$ cat src/rtl/tamagotchi_button_ctrl_if.sv
// Raw push-button inputs and conditioned button outputs for tamagotchi_button_ctrl.
// The master drives the raw buttons; the slave (the conditioner) drives the pulses and hold counts.
interface tamagotchi_button_ctrl_if;
  logic       raw_salud_n;
  logic       raw_energia_n;
  logic       raw_hambre_n;
  logic       raw_diversion_n;
  logic       raw_reset_n;
  logic       raw_test_n;
  logic       btn_salud;
  logic       btn_energia;
  logic       btn_hambre;
  logic       btn_diversion;
  logic       btn_reset;
  logic       btn_test;
  logic [2:0] count_reset;
  logic [2:0] count_test;

  modport master (
    output raw_salud_n, raw_energia_n, raw_hambre_n, raw_diversion_n, raw_reset_n, raw_test_n,
    input  btn_salud, btn_energia, btn_hambre, btn_diversion, btn_reset, btn_test,
    input  count_reset, count_test
  );

  modport slave (
    input  raw_salud_n, raw_energia_n, raw_hambre_n, raw_diversion_n, raw_reset_n, raw_test_n,
    output btn_salud, btn_energia, btn_hambre, btn_diversion, btn_reset, btn_test,
    output count_reset, count_test
  );
endinterface

$ cat src/rtl/tamagotchi_button_ctrl.sv
// Button conditioner: 2-flop sync + debounce per button, press pulses after DEBOUNCE_CYCLES+2 edges,
// whole-second hold counters for reset/test. No backpressure: pulses are single-cycle and fire-and-forget.
module tamagotchi_button_ctrl #(
  parameter int CLK_FREQ_HZ     = 50000000,
  parameter int DEBOUNCE_CYCLES = 1000000,
  parameter int HOLD_SEC        = 5
) (
  input  logic                      clk,
  input  logic                      rst_n,
  tamagotchi_button_ctrl_if.slave   bif
);
  localparam int SCW = (CLK_FREQ_HZ > 1) ? $clog2(CLK_FREQ_HZ) : 1;
  localparam int DCW = $clog2(DEBOUNCE_CYCLES);
  localparam logic [DCW-1:0] DC_LAST  = DCW'(DEBOUNCE_CYCLES - 1);
  localparam logic [SCW-1:0] SC_LAST  = SCW'(CLK_FREQ_HZ - 1);
  localparam logic [2:0]     HOLD_MAX = 3'(HOLD_SEC);

  // Bit order: salud, energia, hambre, diversion, reset, test.
  logic [5:0]     w_raw_n;
  logic [5:0]     w_accept;
  logic [1:0]     w_held;
  logic [5:0]     r_sync1_n;
  logic [5:0]     r_sync2_n;
  logic [5:0]     r_deb_n;
  logic [DCW-1:0] r_dcnt [6];
  logic [3:0]     r_press;
  logic [SCW-1:0] r_sc [2];
  logic [2:0]     r_cnt [2];
  logic [1:0]     r_hold_pls;

  assign w_raw_n = {bif.raw_test_n, bif.raw_reset_n, bif.raw_diversion_n,
                    bif.raw_hambre_n, bif.raw_energia_n, bif.raw_salud_n};

  always_comb begin
    w_accept = '0;
    for (int i = 0; i < 6; i++) begin
      w_accept[i] = (r_sync2_n[i] != r_deb_n[i]) && (r_dcnt[i] == DC_LAST);
    end
  end

  assign w_held = ~r_deb_n[5:4];

  always_ff @(posedge clk or negedge rst_n) begin
    if (!rst_n) begin
      r_sync1_n <= '1;
      r_sync2_n <= '1;
      r_deb_n   <= '1;
      r_press   <= '0;
      for (int i = 0; i < 6; i++) begin
        r_dcnt[i] <= '0;
      end
    end else begin
      r_sync1_n <= w_raw_n;
      r_sync2_n <= r_sync1_n;
      // Pulse lands in the same cycle the debounced level turns pressed.
      r_press   <= w_accept[3:0] & ~r_sync2_n[3:0];
      for (int i = 0; i < 6; i++) begin
        if (r_sync2_n[i] == r_deb_n[i]) begin
          r_dcnt[i] <= '0;
        end else if (w_accept[i]) begin
          r_deb_n[i] <= r_sync2_n[i];
          r_dcnt[i]  <= '0;
        end else begin
          r_dcnt[i] <= r_dcnt[i] + 1'b1;
        end
      end
    end
  end

  always_ff @(posedge clk or negedge rst_n) begin
    if (!rst_n) begin
      r_hold_pls <= '0;
      for (int j = 0; j < 2; j++) begin
        r_sc[j]  <= '0;
        r_cnt[j] <= '0;
      end
    end else begin
      r_hold_pls <= '0;
      for (int j = 0; j < 2; j++) begin
        if (!w_held[j]) begin
          r_sc[j]  <= '0;
          r_cnt[j] <= '0;
        end else if (r_cnt[j] < HOLD_MAX) begin
          if (r_sc[j] == SC_LAST) begin
            r_sc[j]  <= '0;
            r_cnt[j] <= r_cnt[j] + 3'd1;
            // Test hold never fires while reset is held, so reset wins a tie.
            r_hold_pls[j] <= (r_cnt[j] + 3'd1 == HOLD_MAX) && ((j == 0) || r_deb_n[4]);
          end else begin
            r_sc[j] <= r_sc[j] + 1'b1;
          end
        end else begin
          r_sc[j] <= '0;
        end
      end
    end
  end

  assign bif.btn_salud     = r_press[0];
  assign bif.btn_energia   = r_press[1];
  assign bif.btn_hambre    = r_press[2];
  assign bif.btn_diversion = r_press[3];
  assign bif.btn_reset     = r_hold_pls[0];
  assign bif.btn_test      = r_hold_pls[1];
  assign bif.count_reset   = r_cnt[0];
  assign bif.count_test    = r_cnt[1];
endmodule

$ cat src/flat_wrapper.sv
// flat-port wrapper written by rule: the top's interface ports become plain ports
module tamagotchi_button_ctrl_flat 
#(
  parameter int CLK_FREQ_HZ     = 50000000,
  parameter int DEBOUNCE_CYCLES = 1000000,
  parameter int HOLD_SEC        = 5
)
  (clk, rst_n, bif_raw_salud_n, bif_raw_energia_n, bif_raw_hambre_n, bif_raw_diversion_n, bif_raw_reset_n, bif_raw_test_n, bif_btn_salud, bif_btn_energia, bif_btn_hambre, bif_btn_diversion, bif_btn_reset, bif_btn_test, bif_count_reset, bif_count_test);
  tamagotchi_button_ctrl_if bif_i ();
  input  logic clk;
  input  logic rst_n;
  input wire logic [$bits(bif_i.raw_salud_n)-1:0] bif_raw_salud_n;
  input wire logic [$bits(bif_i.raw_energia_n)-1:0] bif_raw_energia_n;
  input wire logic [$bits(bif_i.raw_hambre_n)-1:0] bif_raw_hambre_n;
  input wire logic [$bits(bif_i.raw_diversion_n)-1:0] bif_raw_diversion_n;
  input wire logic [$bits(bif_i.raw_reset_n)-1:0] bif_raw_reset_n;
  input wire logic [$bits(bif_i.raw_test_n)-1:0] bif_raw_test_n;
  output wire logic [$bits(bif_i.btn_salud)-1:0] bif_btn_salud;
  output wire logic [$bits(bif_i.btn_energia)-1:0] bif_btn_energia;
  output wire logic [$bits(bif_i.btn_hambre)-1:0] bif_btn_hambre;
  output wire logic [$bits(bif_i.btn_diversion)-1:0] bif_btn_diversion;
  output wire logic [$bits(bif_i.btn_reset)-1:0] bif_btn_reset;
  output wire logic [$bits(bif_i.btn_test)-1:0] bif_btn_test;
  output wire logic [$bits(bif_i.count_reset)-1:0] bif_count_reset;
  output wire logic [$bits(bif_i.count_test)-1:0] bif_count_test;
  assign bif_i.raw_salud_n = bif_raw_salud_n;
  assign bif_i.raw_energia_n = bif_raw_energia_n;
  assign bif_i.raw_hambre_n = bif_raw_hambre_n;
  assign bif_i.raw_diversion_n = bif_raw_diversion_n;
  assign bif_i.raw_reset_n = bif_raw_reset_n;
  assign bif_i.raw_test_n = bif_raw_test_n;
  assign bif_btn_salud = bif_i.btn_salud;
  assign bif_btn_energia = bif_i.btn_energia;
  assign bif_btn_hambre = bif_i.btn_hambre;
  assign bif_btn_diversion = bif_i.btn_diversion;
  assign bif_btn_reset = bif_i.btn_reset;
  assign bif_btn_test = bif_i.btn_test;
  assign bif_count_reset = bif_i.count_reset;
  assign bif_count_test = bif_i.count_test;
  tamagotchi_button_ctrl #(.CLK_FREQ_HZ(CLK_FREQ_HZ), .DEBOUNCE_CYCLES(DEBOUNCE_CYCLES), .HOLD_SEC(HOLD_SEC)) u_core (.clk(clk), .rst_n(rst_n), .bif(bif_i));
endmodule
$ cat config.mk
export PLATFORM = ihp-sg13g2
export DESIGN_NAME = tamagotchi_button_ctrl_flat
export DESIGN_NICKNAME = d
export VERILOG_FILES = /design/src/rtl/tamagotchi_button_ctrl_if.sv /design/src/rtl/tamagotchi_button_ctrl.sv /design/src/flat_wrapper.sv
export SDC_FILE = /design/constraint.sdc
export NUM_CORES = 1
export LEC_CHECK = 0
export BUFFER_PORTS_ARGS = -buffer_cell sg13g2_buf_2
export CAP_MARGIN = 10
export CORE_UTILIZATION = 50
export DETAILED_ROUTE_END_ITERATION = 16
export PLACE_DENSITY_LB_ADDON = 0.15
export SLEW_MARGIN = 10
export SYNTH_ARGS = -nofsm -noshare
export SYNTH_HDL_FRONTEND = slang
export SYNTH_SLANG_ARGS = --single-unit
$ cat constraint.sdc
create_clock -name clk -period 1.5 [get_ports clk]
set_input_delay 0.075 -clock clk [delete_from_list [all_inputs] [get_ports clk]]
set_output_delay 0.075 -clock clk [all_outputs]
set_load 0.01 [all_outputs]
==> Word-level counts from Yosys, hierarchy flattened <==
Cells that the tools add are included.
{ "totals": {"register_bits": 202, "output_inout_bits": 12, "word_cells": 112} }
{ "op_classes": {"addsub": 10, "order_cmp": 2, "n_eq_ne": 26, "muxes": 30, "bitwise_logic": 9, "n_reduce_logical": 15} }
{ "op_table": {"columns": ["cell", "n"], "rows": [
  ["20-bit 2-to-1 mux", 12],
  ["26-bit 2-to-1 mux", 6],
  ["20-bit by 1-bit adder with 20-bit output (second input constant)", 6],
  ["20-bit equality test (second input constant)", 6],
  ["26-bit by 1-bit adder with 26-bit output (second input constant)", 2],
  ["26-bit equality test (second input constant)", 2],
  ["3-bit 2-to-1 mux", 6],
  ["2-bit AND reduction", 8],
  ["2-bit inequality test (second input constant)", 4],
  ["1-bit logical AND", 7],
  ["3-bit by 1-bit adder with 3-bit output (second input constant)", 2],
  ["1-bit equality test", 6],
  ["3-bit equality test (second input constant)", 2],
  ["3-bit less-than comparator (second input constant)", 2],
  ["1-bit 2-to-1 mux", 6],
  ["1-bit inequality test", 6],
  ["1-bit inverter", 6],
  ["4-bit AND", 1],
  ["4-bit inverter", 1],
  ["2-bit inverter", 1]
]} }

==> Logic depth before layout (Yosys ltp) <==
Gate-level depths: netlist of the first run.
{ "depth": {"word_depth": 6, "mapped_depth": 9, "ltp_nobuf": 5} }

==> Least setup slack after synthesis of the first run <==
Ideal clock, no wire load.
{ "synth_timing": {"path_kind": "register -> register", "start": "register u_core.r_sc[26] (netlist bit)", "end": "register u_core.r_sc[43] (netlist bit)", "setup_time_ps": 119, "t_arrival_ps": 1145, "required_time_ps": 1381, "setup_slack_ps": 237, "path_stages_with_launch": 10, "n_path_buf": 4, "synth_period_minus_slack_ps": 1263, "cell_sequence": "dfrbpq_1 buf_8 nand4_1 nor3_2 and4_1 buf_8 or2_2 buf_8 buf_16 nor2_2"} }
{ "synth_via": {"elab_chain_len": 4, "elab_cells_between_ends": 5, "cone_classes": "1 x add/sub; 1 x eq/ne; 3 x mux"} }
{ "synth_rtl": {"columns": ["element", "line_no", "source"], "rows": [
  ["from (decl)", "tamagotchi_button_ctrl.sv:27", "logic [SCW-1:0] r_sc [2];"],
  ["from (signal, indexed assignment)", "tamagotchi_button_ctrl.sv:90", "r_sc[j] <= r_sc[j] + 1'b1;"],
  ["26-bit by 1-bit adder with 26-bit output / 26-bit equality test (equally long branches)", "tamagotchi_button_ctrl.sv:90, tamagotchi_button_ctrl.sv:84", null],
  ["26-bit 2-to-1 mux (*)", "tamagotchi_button_ctrl.sv:84", "if (r_sc[j] == SC_LAST) begin"],
  ["26-bit 2-to-1 mux (*)", "tamagotchi_button_ctrl.sv:83", "end else if (r_cnt[j] < HOLD_MAX) begin"],
  ["26-bit 2-to-1 mux (*)", "tamagotchi_button_ctrl.sv:80", "if (!w_held[j]) begin"]
]} }
Mark *: on every way between the ends. The rest lies on a longest branch, timed or not.
A chain may end at the register's enable or synchronous reset.

==> Worst setup path after layout of the first run <==
{ "layout_timing": {"start": "register u_core.r_sc[26] (netlist bit)", "end": "register u_core.r_sc[50] (netlist bit)"} }
The elaborated chain is that of the path after synthesis.

==> results.env, run 1 <==
REGTOREGENDPOINT='u_core.r_sc[50]'
ROUTED_WIRELENGTH_UM=22300
CRITPATHREQUIREDTIME_PS=1680
NUMBER_OF_STANDARD_CELL_ROWS_IN_THE_FLOORPLAN=49
NUMBER_OF_MAX_FANOUT_VIOLATIONS_IN_THE_FINAL_REPORT=0
TIMING.FINAL.WS_SETUP_PS=149
DRCVIOLATIONCOUNT=0
CAP_VIOLATIONS=0
DIE_AREA_SQ_UM=49300
DRT_ITER0_DRC=211
LARGEST_STAGE_DELAY_ON_THE_CRITICAL_PATH_PS=250
NUMBER_OF_BUFFERS_INSERTED_DURING_CLOCK_TREE_SYNTHESIS=31
WORSTSETUPPATHTYPE='register to register'
RELATIVE_SLEW_SLACK=0.875
RUN_STATUS='finished clean'
DP.FINAL_HPWL_UM=15900
ROUTABILITYCONGESTION=0.464
CTS.ROOT.BUFFER_CELL='sg13g2_buf_8'
CLASS_OF_THE_TIGHTEST_HOLD_OR_REMOVAL_CHECK='input port to async pin'
POWER.IR.VDD_WORST_V=0.0121
WORSTSETUPENDPOINTTYPE='register'
WORST_SKEW_PAIR.LATE_LATENCY_PS=300
FINISH.UTILIZATION=0.558
ROUTED-VIA-COUNT=6184
NUMBER_OF_I_O_PINS=20
TOPROUTINGLAYERUSED='Metal4'
CORE_AREA_SQ_UM=34600
ANTENNA_CELLS=0
METAL4ROUTEDLENGTH_UM=171
FIN_SETUP_TNS_PS=0
CP_NUM_BUF_INV=2
GRT_PASS1_VIAS=6576
SYN_AREA_PER_CELL_SQ_UM=18.3
AREA_OF_PLACED_INSTANCES_SQ_UM=17700
GRT_ANTENNA_BEFORE_REPAIR=0
REG2REG_SLACK_PS=150
WORSTPATHMAXFANOUT=8
MOST_USED_CELLS_IN_THE_LAYOUT_EXCLUDING_FILL_AND_TAP_CELLS='sg13g2_dfrbpq_1 (202), sg13g2_nor2_1 (178), sg13g2_xor2_1 (83), sg13g2_xnor2_1 (83), sg13g2_buf_1 (69)'
POWER_LEAKAGE_nW=1050
CLOCK_SINKS=202
WORSTSETUPSTARTPOINTTYPE='register'
GRT_MAX_DEGREE=9
FMAX_MHz=740
TIMING.CRITICAL_PATH.SLOWEST_STAGE_CELL='sg13g2_nand4_1'
PLACEMENT.IO_BUFFERS=19
PERIOD_SHARE=0.901
HOLD_VIOL_FINAL=0
CELLPOWERDENSITY_nW_PER_UM2=628
FP.DIEH_UM=222
WORSTPATHARRIVAL_PS=1530
DPL_WORST_SLACK_PS=145
CTS_TREE='done'
GRT_OVERFLOW=0
CLOCK-SKEW-FINAL_PS=8.35
SYNTHDISTINCTLIBCELLS=34
DETAIL_ROUTE.FIRST_PASS.ITERATIONS=4
PATH_DELAY_FAMILY='simple AND/OR/NAND/NOR gates'
DIE_W_UM=222
NUM_TAP_CELLS=0
MOST_COMMON_CELL_AFTER_LAYOUT_FILL_AND_TAPS_ASIDE='sg13g2_dfrbpq_1'
CLKTRANSATPATHREGS_PS=30
GRT_SETUP_UNREPAIRED='no'
PER_CELL_VIA_COUNT_IN_THE_ROUTED_DESIGN=5.96
GRT_FIRST_PASS_WIRELENGTH_UM=38500
NETS=1044
CRITICAL_PATH.REG2REG.STARTPOINT='u_core.r_sc[26]'
YS_SEQ_AREA_FRAC=0.565
ANT_NETS=0
METAL3_LENGTH_UM=9860
SYNTHFLOPTYPE='sg13g2_dfrbpq_1'
FINALINSTANCEAREA_SQ_UM=19300
SYN-NUM-NETS=965
SYNTH-WARNING-COUNT=1
YOSYS_REGISTER_BITS=202
POST_SYNTH_INSTANCE_AREA_SQ_UM=17500
WORST-R2R-CELL-COUNT=7
CLOCK_TREE.HTREE_LEVEL_COUNT=2
GRT_USAGE=0.0625
METAL2_LENGTH_UM=12200
SYNTH_CELLS=957
SYN2LAYOUT_AREA_GROWTH_PCT=10.2
FINAL-SETUP-VIOL-COUNT=0
POST_DRT_WL_PER_CELL_UM=21.5
SLEW_AT_THE_PIN_CLOSEST_TO_ITS_MAX_SLEW_LIMIT_PS=314
HOLDWS_PS=192
CLOCK_PATH_BUFFERS=3
START_UTIL=0.506
FINAL.MIN_CLOCK_PERIOD_PS=1350
FINAL_LAYOUT_SIZE_SUFFIX_GT1_FRAC=0.0743
CRIT_PATH_CELL_TRACE='nand4_1 > nor4_1 > buf_1 > buf_1 > nand3_1 > nand3_1 > o21ai_1'
FINALMAXSLEWVIOLATIONS=0
-- synth_stat cells (all sizes together), types with 6 or more instances --
| cell type | instances | area share |
|---|---|---|
| dfrbpq | 202 | 0.57 |
| nor2 | 188 | 0.080 |
| xnor2 | 83 | 0.069 |
| xor2 | 83 | 0.069 |
| nand2 | 60 | 0.025 |
| buf | 53 | 0.029 |
| nand3 | 52 | 0.027 |
| inv | 50 | 0.016 |
| nand4 | 41 | 0.025 |
| and4 | 26 | 0.022 |
| nor4 | 25 | 0.016 |
| nor3 | 22 | 0.013 |
| and3 | 16 | 0.012 |
| o21ai | 14 | 0.0073 |
| and2 | 8 | 0.0041 |
| a21oi | 7 | 0.0036 |
| nand2b | 6 | 0.0031 |
| or2 | 6 | 0.0032 |
-- report_power, final --
group | total [mW] | switching [mW] | internal (mW)
Sequential | 7.37 | 0.0309 | 7.34
Clock | 4.56 | 1.53 | 3.03
Combinational | 0.184 | 0.122 | 0.0619
-- stage by stage --
stage,total power [mW],std cells
after global routing,12.4,1037
after floorplan,7.50,957
after global placement,7.61,996
final,12.1,1037
after CTS,12.2,1036
after detailed placement,7.61,996
-- final cells by class --
type	instances	area, sq um
repair buffers	99	846
flip-flops and latches	202	9900
inverters	50	272
clock buffers	34	1430
multi-input cells	652	6840
fillers	1838	15300
-- layer usage --
layer | track usage | up-vias
Metal1 | - | 3468
Metal2 | 0.153 | 2686
Metal3 | 0.102 | 30
Metal4 | 0 | 0
Metal5 | 0 | -
-- how the worst max path moves through the flow --
| stage | slack (ps) | from | endpoint | cells past startpoint |
|---|---|---|---|---|
| after global routing | 10 | u_core.r_sc[26] | u_core.r_sc[50] | 7 |
| final | 150 | u_core.r_sc[26] | u_core.r_sc[50] | 7 |
| after global placement | 170 | u_core.r_sc[26] | u_core.r_sc[50] | 7 |
| after floorplan | 240 | u_core.r_sc[26] | u_core.r_sc[43] | 9 |
| after detailed placement | 140 | u_core.r_dcnt[100] | u_core.r_dcnt[109] | 5 |
| after CTS | 140 | u_core.r_dcnt[100] | u_core.r_dcnt[106] | 5 |
-- kinds of logic after synthesis --
group	share of synthesized area
AO/OA/AOI/OAI	0.0132
XOR/XNOR	0.138
buffers and inverters	0.0446
flip-flops	0.565
multiplexers	0.00311
AND/OR/NAND/NOR	0.236
-- worst register-to-register path: cells and delay by family, from the launching register on --
family | cells | stage delay [ps]
buffers and inverters | 2 | 340
AO/OA/AOI/OAI | 1 | 50
AND/OR/NAND/NOR | 4 | 630
flip-flops | 1 | 230
-- timing repair --
item                                   4_1_cts  5_1_grt
setup endpoints to repair                    0        2
hold buffers                                 6        0
endpoints found under the hold margin        6        0
setup buffers                                0        1
gates resized for setup                      0        1
-- state kept, by name (all words and copies together), names as in the netlist --
name and count:
u_core.bif.count_reset 3, u_core.bif.count_test 3, u_core.r_dcnt 120, u_core.r_deb_n 6, u_core.r_hold_pls 2, u_core.r_press 4, u_core.r_sc 52, u_core.r_sync1_n 6
u_core.r_sync2_n 6
Note: power is estimated with default switching activity, not from simulation.
==> run 2: changes to the inputs <==
==> constraint.sdc (replaced) <==
create_clock -name clk -period 1.5 [get_ports clk]
set_input_delay 0.375 -clock clk [delete_from_list [all_inputs] [get_ports clk]]
set_output_delay 0.375 -clock clk [all_outputs]
set_load 0.01 [all_outputs]
==> results.env, run 2 (same netlist as run 1, synthesis figures left out) <==
CTS.ROOT.BUFFER_CELL='sg13g2_buf_8'
FINAL-SETUP-VIOL-COUNT=0
GRT_USAGE=0.0614
CLOCKPOWERSHARE=0.376
PATH_DEPTH=7
LARGEST_REGISTER_FF_COUNT=120
CLOCK_SINKS=202
WORST_SKEW_PAIR.LATE_LATENCY_PS=300
POWER.IR.VDD_WORST_V=0.00747
TIMING.FINAL.WS_SETUP_PS=157
TIMING.CRITICAL_PATH.SLOWEST_STAGE_CELL='sg13g2_nand4_1'
ROUTED_WIRELENGTH_UM=22300
CTS-HOLD-FIX-BUFFERS=0
NUM_TAP_CELLS=0
DIE_W_UM=222
GRT_ANTENNA_BEFORE_REPAIR=0
FINAL.MIN_CLOCK_PERIOD_PS=1340
CTS_RESIZED=0
GRT_FIRST_PASS_WIRELENGTH_UM=37700
MOST_COMMON_CELL_AFTER_LAYOUT_FILL_AND_TAPS_ASIDE='sg13g2_dfrbpq_1'
DETAIL_ROUTE.FIRST_PASS.ITERATIONS=4
ANT_NETS=0
POWER_LEAKAGE_nW=1060
HOLD_VIOL_FINAL=0
NUMBER_OF_I_O_PINS=20
DPL_WORST_SLACK_PS=154
CLKTRANSATPATHREGS_PS=30
PERIOD_SHARE=0.896
POWER_SWITCHING_SHARE=0.138
REG2REG_SLACK_PS=160
REG_TOP3='u_core.r_dcnt x120, u_core.r_sc x52'
METAL2_LENGTH_UM=12000
DRT_ITER0_DRC=199
HOLDWS_PS=179
GRT_SETUP_UNREPAIRED='no'
WORSTSETUPPATHTYPE='register to register'
CRIT_PATH_CELL_TRACE='nand4_1 > nor4_1 > buf_1 > buf_1 > nand3_1 > nand3_1 > o21ai_1'
FP.DIEH_UM=222
POST-CTS-SETUP-BUFFER-COUNT=0
CP_NUM_BUF_INV=2
CTS_TREE='done'
START_UTIL=0.506
LARGEST_STAGE_DELAY_ON_THE_CRITICAL_PATH_PS=240
GRT_OVERFLOW=0
NET-SWITCHING-POWER_mW=1.68
INTERNAL-POWER_mW=10.4
ROUTED-VIA-COUNT=6220
FINISH.UTILIZATION=0.556
WORSTSETUPENDPOINTTYPE='register'
FIN_CELLS=1030
FIN_SETUP_TNS_PS=0
DIE_AREA_SQ_UM=49300
METAL4ROUTEDLENGTH_UM=215
COMBPWRFRAC=0.015
MOST_USED_CELLS_IN_THE_LAYOUT_EXCLUDING_FILL_AND_TAP_CELLS='sg13g2_dfrbpq_1 (202), sg13g2_nor2_1 (178), sg13g2_xor2_1 (83), sg13g2_xnor2_1 (83), sg13g2_buf_1 (59)'
WORSTPATHARRIVAL_PS=1520
REGTOREGENDPOINT='u_core.r_sc[50]'
SYN2LAYOUT_AREA_GROWTH_PCT=9.76
PER_CELL_VIA_COUNT_IN_THE_ROUTED_DESIGN=6.04
REGISTERS.TOP_BY_FF_COUNT='u_core.r_dcnt'
PLACEDCELLCOUNT=996
SLEW_AT_THE_PIN_CLOSEST_TO_ITS_MAX_SLEW_LIMIT_PS=334
DRCVIOLATIONCOUNT=0
WORSTSETUPSTARTPOINT='u_core.r_sc[26]'
CLOCK_TREE.HTREE_LEVEL_COUNT=2
CAP_VIOLATIONS=0
CORE_AREA_SQ_UM=34600
CRITPATHREQUIREDTIME_PS=1680
GRT_MAX_DEGREE=9
WORSTSETUPSTARTPOINTTYPE='register'
NUMBER_OF_MAX_FANOUT_VIOLATIONS_IN_THE_FINAL_REPORT=0
CLOCK_PATH_BUFFERS=3
POST_DRT_WL_PER_CELL_UM=21.6
ANTENNA_CELLS=0
PLACEMENT.IO_BUFFERS=19
WORST-R2R-CELL-COUNT=7
FMAX_MHz=744
FINAL_LAYOUT_SIZE_SUFFIX_GT1_FRAC=0.0825
RELATIVE_SLEW_SLACK=0.867
WORSTSETUPENDPOINT='u_core.r_sc[50]'
RUN_STATUS='finished clean'
FINALMAXSLEWVIOLATIONS=0
CLASS_OF_THE_TIGHTEST_HOLD_OR_REMOVAL_CHECK='input port to register'
NUMBER_OF_BUFFERS_INSERTED_DURING_CLOCK_TREE_SYNTHESIS=31
ROUTABILITYCONGESTION=0.463
NETS=1037
GRT_PASS1_VIAS=6502
WORSTPATHMAXFANOUT=8
NUMBER_OF_STANDARD_CELL_ROWS_IN_THE_FLOORPLAN=49
DP.FINAL_HPWL_UM=16000
METAL3_LENGTH_UM=10000
CRITICAL_PATH.REG2REG.STARTPOINT='u_core.r_sc[26]'
PWR-SHARE-SEQ=0.609
CELLPOWERDENSITY_nW_PER_UM2=631
PATH_DELAY_FAMILY='simple AND/OR/NAND/NOR gates'
CLOCK-SKEW-FINAL_PS=8.06
## run 2: cell count changes in the layout (fill, tap and decap cells not counted)
cell / change
sg13g2_buf_4: +1
sg13g2_nor4_2: -1
sg13g2_nor4_1: +1
sg13g2_buf_1: -10
sg13g2_buf_2: +8
sg13g2_buf_8: -1
sg13g2_buf_16: +1
sg13g2_dlygate4sd3_1: -6
## run 2: per-layer routing
metal   track usage  share of wire  vias to the layer above
Metal2        0.148           0.54                     2709
Metal3        0.102           0.45                       53
Metal4            0         0.0096                        2
Metal5            0        0.00013                        -
Metal1            -              -                     3456
## run 2: through the flow
stage,power (mW),instance area [sq um]
finish,12.1,19200
global route,12.4,19200
CTS,12.2,19200
detailed placement,7.62,17800
global placement,7.62,17800
floorplan,7.50,17500
## run 2: power by group through the flow
stage               clock [mW]  combinational (mW)  sequential, mW
finish                    4.56               0.184            7.37
global placement             0               0.187            7.43
floorplan                    0              0.0696            7.43
detailed placement           0               0.189            7.43
CTS                       4.64               0.190            7.37
global route              4.84               0.209            7.37
## run 2: area by class of cell
class                   count  area, sq um
inverters                  50          272
fillers                  1813        15400
clock buffers              34         1430
multi-input cells         652         6830
flip-flops and latches    202         9900
repair buffers             92          784
## run 2: how the worst min path moves through the flow
stage | from | to | cells past startpoint
floorplan | u_core.r_sync1_n[0] | u_core.r_sync2_n[0] | 0
global placement | u_core.r_sync1_n[5] | u_core.r_sync2_n[5] | 0
detailed placement | u_core.r_sync1_n[3] | u_core.r_sync2_n[3] | 0
global route | bif_raw_diversion_n | u_core.r_sync1_n[3] | 2
finish | bif_raw_salud_n | u_core.r_sync1_n[0] | 2
CTS | bif_raw_salud_n | u_core.r_sync1_n[0] | 2
==> run 3: changes to the inputs <==
Settings changed: ABC_AREA from default to 1, CORE_UTILIZATION 50 to 30.
==> results.env, run 3 <==
DRCVIOLATIONCOUNT=0
ANT_NETS=0
FIN_CELLS=1300
YOSYS_REGISTER_BITS=202
WORSTSETUPPATHTYPE='register to register'
CLOCK_SINKS=202
YS_SEQ_AREA_FRAC=0.592
FINALMAXSLEWVIOLATIONS=0
DIE_W_UM=271
PLACEMENT.IO_BUFFERS=19
FINAL-SETUP-VIOL-COUNT=21
FINAL.MIN_CLOCK_PERIOD_PS=1600
CP_COMMON_CELL='sg13g2_nor3_2'
CRITPATHREQUIREDTIME_PS=1670
SYNTH.TOP_CELLS.BY_AREA='sg13g2_dfrbpq_1 (59%), sg13g2_nor2_1 (8.9%), sg13g2_nor3_1 (8.0%)'
REG2REG_SLACK_PS=-100
RELATIVE_SLEW_SLACK=0.885
CLOCK-SKEW-FINAL_PS=8.57
CAP_VIOLATIONS=0
NUMBER_OF_STANDARD_CELL_ROWS_IN_THE_FLOORPLAN=62
CELLPOWERDENSITY_nW_PER_UM2=599
ANTENNA_CELLS=0
REGISTERS.TOP_BY_FF_COUNT='u_core.r_dcnt'
TIMING.CRITICAL_PATH.SLOWEST_STAGE_CELL='sg13g2_nand4_1'
PATH_DELAY_FAMILY='simple AND/OR/NAND/NOR gates'
CTS.ROOT.BUFFER_CELL='sg13g2_buf_8'
CRIT_PATH_CELL_TRACE='nand2_2 > nor3_2 > nand4_1 > nor3_2 > nand3_1 > nor3_2 > nand3_1 > buf_2 > nor2_2 > and2_1 > nor2_2 > nor3_2'
START_UTIL=0.303
FP.DIEH_UM=271
FILLCELLCOUNT=3555
MOST_USED_CELLS_IN_THE_LAYOUT_EXCLUDING_FILL_AND_TAP_CELLS='sg13g2_buf_1 (189), sg13g2_nor2_1 (188), sg13g2_dfrbpq_1 (186)'
SYNTH-WARNING-COUNT=1
NUM_TAP_CELLS=0
FINISH.UTILIZATION=0.369
SLEW_AT_THE_PIN_CLOSEST_TO_ITS_MAX_SLEW_LIMIT_PS=289
SHARE_OF_YOSYS_CELL_AREA_CLAIMED_BY_THE_TOP_AREA_CELL_TYPE=0.592
SYN2LAYOUT_AREA_GROWTH_PCT=22.0
WORSTPATHARRIVAL_PS=1770
GRT_MAX_DEGREE=9
SYNTH_CELLS=1033
POWER_LEAKAGE_nW=2260
ROUTED-VIA-COUNT=7172
GRT_OVERFLOW=0
GRT_SETUP_UNREPAIRED='yes'
CTS-HOLD-FIX-BUFFERS=0
SYNTHFLOPTYPE='sg13g2_dfrbpq_1'
LARGEST_REGISTER_FF_COUNT=120
NUMBER_OF_I_O_PINS=20
CLOCK_PATH_BUFFERS=3
PLACEDCELLCOUNT=1191
VIOLATIONS_IN_THE_FINAL_REPORTS='negative setup slack'
RUN_STATUS='finished with violations'
DRT_ITER0_DRC=173
WORST_SKEW_PAIR.LATE_LATENCY_PS=300
CP_NUM_BUF_INV=1
YOSYS.AREA.TOP_TYPE='sg13g2_dfrbpq_1'
SYN_AREA_PER_CELL_SQ_UM=16.2
CLOCK_TREE.HTREE_LEVEL_COUNT=2
SYN-NUM-NETS=1041
CORE_AREA_SQ_UM=55200
FMAX_MHz=624
CLASS_OF_THE_TIGHTEST_HOLD_OR_REMOVAL_CHECK='input port to register'
GRT_PASS1_VIAS=7461
GRT_ANTENNA_BEFORE_REPAIR=0
HOLD_VIOL_FINAL=0
WORSTSETUPENDPOINTTYPE='register'
FINAL_LAYOUT_SIZE_SUFFIX_GT1_FRAC=0.170
MOST_COMMON_CELL_AFTER_LAYOUT_FILL_AND_TAPS_ASIDE='sg13g2_buf_1'
HOLDWS_PS=177
NUMBER_OF_MAX_FANOUT_VIOLATIONS_IN_THE_FINAL_REPORT=0
REG_TOP3='u_core.r_dcnt x120, u_core.r_sc x52'
SYNTHDISTINCTLIBCELLS=25
GRT_FIRST_PASS_WIRELENGTH_UM=41900
DETAIL_ROUTE.FIRST_PASS.ITERATIONS=4
NETS=1307
LARGEST_STAGE_DELAY_ON_THE_CRITICAL_PATH_PS=200
POST_DRT_WL_PER_CELL_UM=19.6
FIN_SETUP_TNS_PS=-840
POST_SYNTH_INSTANCE_AREA_SQ_UM=16700
DIE_AREA_SQ_UM=73400
ROUTED_WIRELENGTH_UM=25400
WORSTPATHMAXFANOUT=2
DP.FINAL_HPWL_UM=18000
TIMING.FINAL.WS_SETUP_PS=-104
NUMBER_OF_BUFFERS_INSERTED_DURING_CLOCK_TREE_SYNTHESIS=31
TOP_COUNT_CELL_POST_SYNTH='sg13g2_nor2_1'
YS_TOP_CELLS_BY_COUNT='sg13g2_nor2_1 (205), sg13g2_dfrbpq_1 (202), sg13g2_inv_1 (169)'
DPL_WORST_SLACK_PS=-38.1
PERIOD_SHARE=1.07
CLKTRANSATPATHREGS_PS=30
WORSTSETUPSTARTPOINTTYPE='register'
POWER.IR.VDD_WORST_V=0.0121
ROUTABILITYCONGESTION=0.458
PER_CELL_VIA_COUNT_IN_THE_ROUTED_DESIGN=5.52
CTS_TREE='done'
GRT_USAGE=0.0452
==> run 3: final timing paths <==
kind,start,end,depth (start not counted)
worst min register to register,u_core.r_sync1_n[3],u_core.r_sync2_n[3],0
min in group asynchronous,rst_n,u_core.r_dcnt[24],1
worst max-delay path,u_core.r_dcnt[81],u_core.r_dcnt[97],12
worst min-delay path,bif_raw_hambre_n,u_core.r_sync1_n[2],2
worst max register to register,u_core.r_dcnt[81],u_core.r_dcnt[97],12
max in group asynchronous,rst_n,u_core.r_dcnt[88],3
==> run 3: logic make-up (layout without fill, tap and decap cells) <==
| logic type | after synthesis | count (layout) | share of synthesized area |
|---|---|---|---|
| compound gates | 38 | 38 | 0.0215 |
| xor+xnor | 7 | 7 | 0.00608 |
| buf+inv | 182 | 449 | 0.0616 |
| flops | 202 | 202 | 0.592 |
| simple gates | 604 | 604 | 0.319 |
==> run 3: what timing repair did <==
action / 4_1_cts / 5_1_grt
setup buffers: 16 / 66
endpoints found under the setup margin: 14 / 59
pin swaps: 6 / 38
resized for setup: 3 / 91
==> run 3: through the flow <==
stage / total power [mW] / instance area, sq um
6_report: 12.2 / 20400
5_1_grt: 12.5 / 20400
4_1_cts: 12.3 / 19600
3_5_place_dp: 7.62 / 18000
3_3_place_gp: 7.62 / 18000
2_1_floorplan: 7.47 / 16700
==> run 3: worst register-to-register path: stages (launching register included) <==
cell	delay [ps]
sg13g2_dfrbpq_2	190
sg13g2_nand2_2	60
sg13g2_nor3_2	120
sg13g2_nand4_1	200
sg13g2_nor3_2	130
sg13g2_nand3_1	130
sg13g2_nor3_2	110
sg13g2_nand3_1	120
sg13g2_buf_2	110
sg13g2_nor2_2	70
sg13g2_and2_1	110
sg13g2_nor2_2	40
sg13g2_nor3_2	80
==> run 3: layer usage <==
metal,vias up,part of all wire,global-route usage,routed length (um)
Metal3,17,0.47,0.0817,11900
Metal1,4041,-,-,-
Metal5,-,0,0,0
Metal4,0,0.0018,0,47
Metal2,3114,0.53,0.100,13500
==> run 3: final cells by class <==
type | count | area [sq um] | share of cell area
inverters | 170 | 947 | 0.0465
multi-input cells | 649 | 6050 | 0.297
clock buffers | 34 | 1430 | 0.0703
flip-flops and latches | 202 | 9920 | 0.487
repair buffers | 245 | 2020 | 0.0992
==> run 3: power by group <==
part           switching, mW  internal, mW  total [mW]
registers             0.0156          7.34        7.36
clock network           1.58          3.04        4.62
logic                  0.145        0.0779       0.223
total                   1.74          10.5        12.2
